## config.mk

```make
export PLATFORM = asap7
export DESIGN_NAME = serial_adder_nb
export DESIGN_NICKNAME = d
export VERILOG_FILES = /design/src/rtl/serial_adder_nb.sv
export SDC_FILE = /design/constraint.sdc
export NUM_CORES = 1
export LEC_CHECK = 0
export ABC_AREA = 1
export BUFFER_PORTS_ARGS = -buffer_cell BUFx2_ASAP7_75t_R
export CORE_ASPECT_RATIO = 0.9
export CORE_UTILIZATION = 60
export CORNER = WC
export CTS_CLUSTER_SIZE = 28
export DETAILED_ROUTE_END_ITERATION = 12
export PLACE_DENSITY = 0.84
export SLEW_MARGIN = 40
export SYNTH_ARGS = -nofsm -noshare
export SYNTH_HDL_FRONTEND = slang
export SYNTH_SLANG_ARGS = --single-unit
```

## constraint.sdc

```tcl
# times in ps, capacitances in fF
create_clock -name clk -period 590 [get_ports clk]
set_input_delay 118 -clock clk [delete_from_list [all_inputs] [get_ports clk]]
set_output_delay 118 -clock clk [all_outputs]
set_load 1 [all_outputs]
```

## src/rtl/serial_adder_nb.sv

```systemverilog
// Bit-serial adder/subtractor: one full-adder cell and a carry flop, LSB first,
// WIDTH cycles per operation with a start/busy/done handshake.
//   state  | meaning
//   IDLE   | waiting for start
//   RUN    | one operand bit per clock, counter tracks bit index
//   DONE   | one-cycle result strobe; start here is accepted back-to-back
module serial_adder_nb #(
    parameter int WIDTH = 8
) (
    input  logic             clk,
    input  logic             rst_n,
    input  logic             start,
    input  logic             sub,
    input  logic             cin,
    input  logic [WIDTH-1:0] a,
    input  logic [WIDTH-1:0] b,
    output logic             busy,
    output logic             done,
    output logic [WIDTH-1:0] s,
    output logic             cout,
    output logic             ovf
);

    localparam int CW = $clog2(WIDTH + 1);

    typedef enum logic [1:0] {
        S_IDLE = 2'd0,
        S_RUN  = 2'd1,
        S_DONE = 2'd2
    } state_t;

    state_t           state_q, state_d;
    logic [WIDTH-1:0] a_sh_q, a_sh_d;
    logic [WIDTH-1:0] b_sh_q, b_sh_d;
    logic [WIDTH-1:0] r_sh_q, r_sh_d;
    logic             carry_q, carry_d;
    logic [CW-1:0]    cnt_q, cnt_d;
    logic [WIDTH-1:0] s_q, s_d;
    logic             cout_q, cout_d;
    logic             ovf_q, ovf_d;

    logic sum_bit;
    logic carry_nxt;
    logic last_bit;

    assign sum_bit   = a_sh_q[0] ^ b_sh_q[0] ^ carry_q;
    assign carry_nxt = (a_sh_q[0] & b_sh_q[0]) | (a_sh_q[0] & carry_q) | (b_sh_q[0] & carry_q);
    assign last_bit  = (cnt_q == CW'(WIDTH - 1));

    always_comb begin
        state_d = state_q;
        a_sh_d  = a_sh_q;
        b_sh_d  = b_sh_q;
        r_sh_d  = r_sh_q;
        carry_d = carry_q;
        cnt_d   = cnt_q;
        s_d     = s_q;
        cout_d  = cout_q;
        ovf_d   = ovf_q;

        case (state_q)
            S_IDLE, S_DONE: begin
                state_d = S_IDLE;
                if (start) begin
                    // Subtraction is a + ~b + ~cin, so invert b and seed the carry with ~cin.
                    a_sh_d  = a;
                    b_sh_d  = b ^ {WIDTH{sub}};
                    carry_d = cin ^ sub;
                    cnt_d   = '0;
                    state_d = S_RUN;
                end
            end
            S_RUN: begin
                a_sh_d  = a_sh_q >> 1;
                b_sh_d  = b_sh_q >> 1;
                r_sh_d  = {sum_bit, r_sh_q[WIDTH-1:1]};
                carry_d = carry_nxt;
                cnt_d   = cnt_q + CW'(1);
                if (last_bit) begin
                    // carry_q here is the carry into the MSB.
                    s_d     = {sum_bit, r_sh_q[WIDTH-1:1]};
                    cout_d  = carry_nxt;
                    ovf_d   = carry_q ^ carry_nxt;
                    state_d = S_DONE;
                end
            end
            default: state_d = S_IDLE;
        endcase
    end

    always_ff @(posedge clk or negedge rst_n) begin
        if (!rst_n) begin
            state_q <= S_IDLE;
            a_sh_q  <= '0;
            b_sh_q  <= '0;
            r_sh_q  <= '0;
            carry_q <= 1'b0;
            cnt_q   <= '0;
            s_q     <= '0;
            cout_q  <= 1'b0;
            ovf_q   <= 1'b0;
        end else begin
            state_q <= state_d;
            a_sh_q  <= a_sh_d;
            b_sh_q  <= b_sh_d;
            r_sh_q  <= r_sh_d;
            carry_q <= carry_d;
            cnt_q   <= cnt_d;
            s_q     <= s_d;
            cout_q  <= cout_d;
            ovf_q   <= ovf_d;
        end
    end

    assign busy = (state_q == S_RUN);
    assign done = (state_q == S_DONE);
    assign s    = s_q;
    assign cout = cout_q;
    assign ovf  = ovf_q;

endmodule

```

* Word level (Yosys, flattened, before mapping)
Cells that the tools add are included.
** Word-level totals
- Output and inout port bits :: 12
- Bits of input ports :: 21
- Bits in registers :: 41
- Logic and storage cells :: 41
** Operators by class
- Equal/unequal tests :: 5
- Reduce and logical (&&, ||, !) cells :: 5
- Add/subtract/negate cells :: 1
- Bitwise gates (word level) :: 10
- Mux-type cells :: 11
** Operators by type and width (count)
- 8-bit case mux with 2 select lines :: 2
- 8-bit two-way mux :: 2
- 4-bit case mux with 2 select lines :: 1
- 8-bit XOR :: 1
- 4-bit by 1-bit adder with 4-bit output, second input constant :: 1
- 4-bit by 3-bit == test with 1-bit output, second input constant :: 1
- 4-bit two-way mux :: 1
- 2-bit case mux with 2 select lines :: 1
- 2-bit AND reduction :: 2
- 1-bit XOR :: 4
- 1-bit AND :: 3
- 2-bit by 1-bit == test with 1-bit output, second input constant :: 1
- 2-bit == test, second input constant :: 1
- 2-bit zero test :: 1
- 1-bit two-way mux :: 2
- 2-bit two-way mux :: 1
- 2-bit by 1-bit != test with 1-bit output, second input constant :: 1
- 2-bit != test, second input constant :: 1
- 1-bit OR :: 2
- 1-bit case mux with 2 select lines :: 1
- 2-bit nonzero test :: 1
- 2-bit OR reduction :: 1

* Longest topological paths before layout
Gate-level depths: netlist of run 1.
- Depth in word-level cells :: 4
- Mapped depth :: 8
- Mapped depth without buffers :: 6

* Least setup slack after synthesis of run 1
Ideal clock, no wire load.
- Path kind :: reg2out
- Start :: reg state_q[1]
- End :: out busy
- Stages on the path, launching flop included :: 6
- Path buffers :: 3
- Data required time :: 472.0 ps
- Path slack :: 238.7 ps
- Data arrival time :: 233.3 ps
- Cell sequence :: DFFASRHQNx1 > BUFx6f > INVx3 > NOR2x2 > BUFx12f > BUFx4f
** Between the ends
- Word-level cells in the longest chain between the ends :: 1
** RTL lines
- start, declared :: line 32 : state_t state_q, state_d;
- start signal, assigned :: line 103 : state_q <= state_d;
- 2-bit by 1-bit == test with 1-bit output :: line 115 : assign busy = (state_q == S_RUN);
- end, declared :: line 17 : output logic busy,
Every way passes these cells.

* Worst setup path in the final report of run 1
Ends and elaborated chain as after synthesis.

==> results of run 1 <==
[layout make-up]
| cell class | count | area (um2) |
|---|---|---|
| clock buffers | 6 | 0.5395 |
| flip-flops and latches | 40 | 15.16 |
| well taps | 50 | 1.458 |
| tie cells | 40 | 1.750 |
| fillers | 265 | 13.69 |
| inverters | 33 | 1.487 |
| repair buffers | 39 | 3.222 |
| multi-input cells | 112 | 14.64 |
| clock inverters | 2 | 0.1750 |
[power by group]
group | internal (mW) | switching (mW)
Clock | 0.0128 | 0.0212
Combinational | 0.0637 | 0.0979
Sequential | 0.0970 | 0.0206
Total | 0.174 | 0.140
[cell families after synthesis]
family	share of synthesized area, %
AOI/OAI and AO/OA	19.62
xor gates and xnor gates	4.893
adders and majority gates	0.6228
buffers and inverters	8.941
DFF	46.26
other	0.1335
and+or+nand+nor	19.53
[Yosys cell counts (all sizes together)]
| cell type | number | area share [%] |
|---|---|---|
| DFFASRHQN | 40 | 46 |
| FA | 1 | 0.62 |
| OR3 | 1 | 0.27 |
| AND3 | 1 | 0.27 |
| NAND3 | 10 | 8.1 |
| BUF | 11 | 4.4 |
| AO21 | 8 | 2.1 |
| NAND2 | 26 | 8.2 |
| NOR2 | 6 | 2.0 |
| XNOR2 | 1 | 0.49 |
| AOI21 | 1 | 0.36 |
| AND2 | 1 | 0.27 |
| INV | 33 | 4.5 |
| OAI21 | 36 | 13 |
| NOR3 | 1 | 0.49 |
| OA21 | 1 | 0.31 |
| TIEHI | 1 | 0.13 |
| AOI22 | 7 | 3.1 |
| XOR2 | 9 | 4.4 |
| AO22 | 2 | 0.89 |
[per-stage QoR]
| step | hold WS (ps) | area [um2] |
|---|---|---|
| 6_report | 17.01 | 38.43 |
| 5_1_grt | 8.162 | 38.43 |
| 4_1_cts | 52.62 | 37.79 |
| 3_5_place_dp | 82.14 | 37.08 |
| 3_3_place_gp | 82.50 | 37.06 |
| 2_1_floorplan | 78.73 | 34.48 |
[flip-flops by register name (all words and copies together) (netlist names)]
name,cells
s,8
cout,1
ovf,1
b_sh_q,8
a_sh_q,8
r_sh_q,7
state_q,2
carry_q,1
cnt_q,4
[metal layers]
| metal | part of all wire, % | wire [um] |
|---|---|---|
| M2 | 36 | 171 |
| M4 | 7.0 | 33 |
| M5 | 4.7 | 22 |
| M6 | 0 | 0 |
| M7 | 0 | 0 |
| M3 | 51 | 242 |
[worst paths after layout]
path | to | slack, ps | cells past startpoint
worst max-delay path | busy | 36 | 4
worst min-delay path | s[6] | 17 | 1
max in group asynchronous | b_sh_q[2] | 453 | 3
worst min register to register | r_sh_q[4] | 80 | 1
min in group clk | a_sh_q[3] | 55 | 3
worst max register to register | cout | 137 | 6
==> impl_results.md, run 1 <==
* Yosys reg bits at 40
* Max VDD drop at 2.488 mV
* Number of setup violations in the final report at 0
* Post-cts sizing count at 0
* Final period demand of the worst path at between 500 and 600 ps
* Synthesized area per cell at 0.1664 um2
* Die span in x at 9.790 um
* M3 Usage GRT at ~14%
* Pin count of the biggest net entering global routing at just over 40
* Routed WL at ~470 um
* Via count at ~1900
* Maximum clock path buffer count at 2
* DRT Pass-1 Iters at 2
* Hold Crit Class: in2async
* Max Cap Viol at 0
* Worst Max-Slew Pin Slew at around 160 ps
* Worst setup margin at approximately 36 ps
* Data required time of the critical path at roughly 470 ps
* Hold-fix buffers, CTS at 0
* Startpoint Class: flip-flop
* Final Core Density at 73.73%
* Port-buffer cells at 32
* Vias per inst at approximately 5.8
* Routed Antenna Nets at 0
* DP Wirelength at 351.4 um
* Yosys cell types at 29
* Num CTS Buffers at 5
* Status: completed
* Clk sinks at 40
* Static Leakage at roughly 320 nW
* Yosys warning count at 1
* CP Launch Point: state_q[1]
* DP Cell Count at a little over 300
* Vias in the first global route at roughly 1900
* Setup Crit Path Kind: reg2out
* Row Count at 25
* Setup TNS Final at 0 ps
* Maximum operating frequency at 1807 MHz
* Non-Filler Instances at 322
* Share of cells above drive strength 1 at between 20 and 30%
* Final clock skew at approximately 9.6 ps
* Io pins at 33
* Global-route wire length before repair at just over 800 um
* Final Max Tran Viols at 0
* Routability cong. at 0.5205
* 1st-iter DRT viols at 22
* Final #Nets at 293
* Total track usage at 7.167%
* GR peak layer: M2
* # diodes at 0
* CP endpoint kind: primary output
* Mapped Cells at between 150 and 200
* PwrDens at between 8000 and 9000 nW/um2
* Pre-CTS setup slack at about 130 ps
* DRC at 0
* Most frequent cells in the layout: DFFASRHQNx1, TIEHIx1, BUFx2
* Slew Limit Headroom at 49.92%
* Clock Latency Late Sink at 81 ps
* H-tree levels at 2
* Die H at between 9 and 10 um
* CTS clk-pin slew, worst paths at 57 ps
* Worst reg2reg path startpoint: state_q[1]
* Area growth from synthesis to layout at 17.26%
* Synth Cell Area at 32.78 um2
* CP Cell Sequence: INVx3 > NOR2x2 > BUFx2 > BUFx2
* Fin. Hold Viols at 0
* Sequential-to-total area share from yosys stat at 46.26%
* Crit-path leading delay family: buffers and inverters
* Slowest Stage Delay on Critical Path at 144 ps
* GR Util M2 at between 15 and 20%
* Unrepaired setup endpoints after global routing: false
* Buf/Inv on CP at 3
* CP max FO at 12
* Critical path's slowest cell: DFFASRHQNx1
* Final global-route overflow total at 0
* Die area at around 88 um2
* Top cell by count, worst path: BUFx2
* CTS tree: built
* Initial Util at a little over three fifths
* Core footprint at about 52 um2
* Setup Buffers After CTS at 0
* Root Driver: BUFx2
* Fraction of the cycle the final worst path needs at about 94%
* Pwr Total at roughly 0.31 mW
* CP Data Arrival Time at about 440 ps
* WL/cell at between 1 and 1.5 um
* GR M4 Demand/Resource at 2.455%
(Power assumes the default switching activity.)
==> inputs of run 2 (changes only) <==
Settings changed: BUFFER_PORTS_ARGS -buffer_cell BUFx2_ASAP7_75t_R to not set, DONT_BUFFER_PORTS set to 1, PLACE_DENSITY 0.84 to 0.78.
==> run 2 against run 1 <==
  * Clock power shrank 5%
  * Register-to-register slack gained 8 ps
  * Sequential share of layout area grew 3.0 points
  * Sequential power is essentially flat
  * Power shrank 3.5%
  * Sequential cell count is the same
  * Utilization shrank 5.2 points
  * Clock skew shrank 2.1 ps
  * Hold slack gained 14 ps
  * Clock-buffer cell count grew 2
  * Critical endpoint unchanged
  * Highest routed layer unchanged
==> impl_results.md, run 2 (same netlist as run 1, synthesis figures left out) <==
* # diodes at 0 (unchanged)
* Routability cong. at 0.5250 (+0.86%)
* DRT Pass-1 Iters at 3 (+1)
* R2R depth at 6 (unchanged)
* Die H at 9.011 um (unchanged)
* Clk network pwr share at 10.6% (-0.2 points)
* DRC at 0 (unchanged)
* Clk sinks at 40 (unchanged)
* Port-buffer cells at 0 (-100%)
* WL/cell at 1.633 um (+12%)
* Share of cells above drive strength 1 at 19.67% (-9.7 points)
* Final clock skew at 7.509 ps (-2.133 ps)
* Hold Crit Class: in2reg
* Max Cap Viol at 0 (unchanged)
* Num CTS Buffers at 5 (unchanged)
* Sw Pwr at 0.1347 mW (-3.5%)
* Core footprint at 52.12 um2 (unchanged)
* CP Launch Point: state_q[1]
* Worst reg2reg path startpoint: state_q[1]
* Setup Buffers After CTS at 0 (unchanged)
* Power share of the combinational group at 50.5% (-1.1 points)
* Setup Crit Path Kind: reg2out
* Final period demand of the worst path at 501.2 ps (-52.32 ps)
* Final global-route overflow total at 0 (unchanged)
* Post-DP Area at 34.73 um2 (-6.3%)
* Routed Antenna Nets at 0 (unchanged)
* Final Max Tran Viols at 0 (unchanged)
* H-tree levels at 2 (unchanged)
* CP endpoint kind: primary output
* CTS clk-pin slew, worst paths at 50 ps (-7 ps)
* Area growth from synthesis to layout at 9.030%
* Reg2reg end: cout
* Sw Share at 44.55% (about the same)
* Static Leakage at 277.5 nW (-14%)
* Io pins at 33 (unchanged)
* Routed WL at 472 um (+0.43%)
* Non-Filler Instances at 289 (-10%)
* DP Wirelength at 353.7 um (+0.65%)
* 1st-iter DRT viols at 25 (+14%)
* Total track usage at 7.225% (+0.058 points)
* Number of setup violations in the final report at 0 (unchanged)
* Pin count of the biggest net entering global routing at 41 (unchanged)
* Clock Latency Late Sink at 78 ps (-4 ps)
* Die area at 88.22 um2 (unchanged)
* Fraction of the cycle the final worst path needs at 84.95% (-8.9 points)
* Power Internal at 0.1674 mW (-3.5%)
* Slew Limit Headroom at 50.76% (+0.83 points)
* Die span in x at 9.790 um (unchanged)
* Hold Slack at 31.51 ps (+14.50 ps)
* Via count at 1776 (-5.7%)
* CP Cell Sequence: INVx3 > NOR2x2 > BUFx2
* Root Driver: BUFx2
* Maximum operating frequency at 1995 MHz (+10%)
* CTS tree: built
* DR WL M3 at 226 um (-6.6%)
* Critical path's slowest cell: DFFASRHQNx1
* Final #Nets at 260 (-11%)
* DP Cell Count at 278 (-10%)
* Seq pwr share at 38.8% (+1.3 points)
* Slowest Stage Delay on Critical Path at 141 ps (-3 ps)
* M2 wire length at 170 um (-0.58%)
* Hold wc startpoint: a[0]
* Data required time of the critical path at 472 ps (about the same)
* Fin. Hold Viols at 0 (unchanged)
* Row Count at 25 (unchanged)
* Vias per inst at 6.145 (+5.1%)
* Design Area, Final at 35.74 um2 (-7.0%)
* Most frequent cells in the layout: DFFASRHQNx1, TIEHIx1, OAI21x1
* Vias in the first global route at 1731 (-7.4%)
* Maximum clock path buffer count at 2 (unchanged)
* Startpoint Class: flip-flop
* Reg2reg setup slack at 145 ps (+8 ps)
* Worst Max-Slew Pin Slew at 157.6 ps (-2.666 ps)
* Global-route wire length before repair at 801 um (-2.7%)
* CP Data Arrival Time at 383 ps (-52 ps)
* CP max FO at 15 (+3)
* PwrDens at 8461 nW/um2 (+3.7%)
* Fillers at 265 (unchanged)
* Setup TNS Final at 0 ps (unchanged)
* Max VDD drop at 2.658 mV (+6.8%)
* Initial Util at 62.88% (unchanged)
* Unrepaired setup endpoints after global routing: false
* Critical path capture point: busy
* DR WL M4 at 52 um (+58%)
* Status: completed
* Hold-fix buffers, CTS at 1 (+1)
[run 2: power by group through the flow]
stage / sequential, mW / combinational [mW] / clock [mW]
after floorplan: 0.116 / 0.153 / 0
after global placement: 0.119 / 0.149 / 0
after detailed placement: 0.120 / 0.151 / 0
after CTS: 0.118 / 0.153 / 0.0329
after global routing: 0.119 / 0.162 / 0.0347
final: 0.117 / 0.153 / 0.0322
[run 2: worst min path at each step]
stage                end  slack [ps]  depth (start not counted)
3_5_place_dp   a_sh_q[4]          82                          1
3_3_place_gp   a_sh_q[6]          81                          1
2_1_floorplan       s[0]          79                          1
5_1_grt        a_sh_q[2]          23                          2
6_report       a_sh_q[0]          32                          2
4_1_cts        a_sh_q[0]          28                          2
[run 2: critical path, delay by kind of cell (launching register included)]
family / cells / cell delay [ps]
DFF: 1 / 141
and+or+nand+nor: 1 / 39
buffers and inverters: 2 / 122
[run 2: final cells by class]
type	count	area [um2]	area share [%]
clock buffers	8	0.6853	1.918
inverters	33	1.487	4.162
multi-input cells	112	14.64	40.96
flip-flops and latches	40	15.16	42.43
well taps	50	1.458	4.080
tie cells	40	1.750	4.896
repair buffers	6	0.5540	1.550
[run 2: stage by stage]
step / setup WS (ps) / util [%] / power (mW)
global placement: 151.8 / 66.63 / 0.2682
global route: 69.51 / 68.56 / 0.3155
CTS: 86.26 / 68.22 / 0.3032
detailed placement: 146.0 / 66.63 / 0.2706
finish: 88.77 / 68.56 / 0.3023
floorplan: 238.7 / - / 0.2692
[run 2: layer usage]
metal | global-route usage [%] | part of all wire, % | vias to the layer above
M3 | 13.03 | 48 | 115
M7 | 0 | 0 | -
M6 | 0 | 0 | 0
M4 | 3.455 | 11 | 27
M5 | 2.647 | 4.7 | 0
M2 | 16.56 | 36 | 980
M1 | - | - | 654
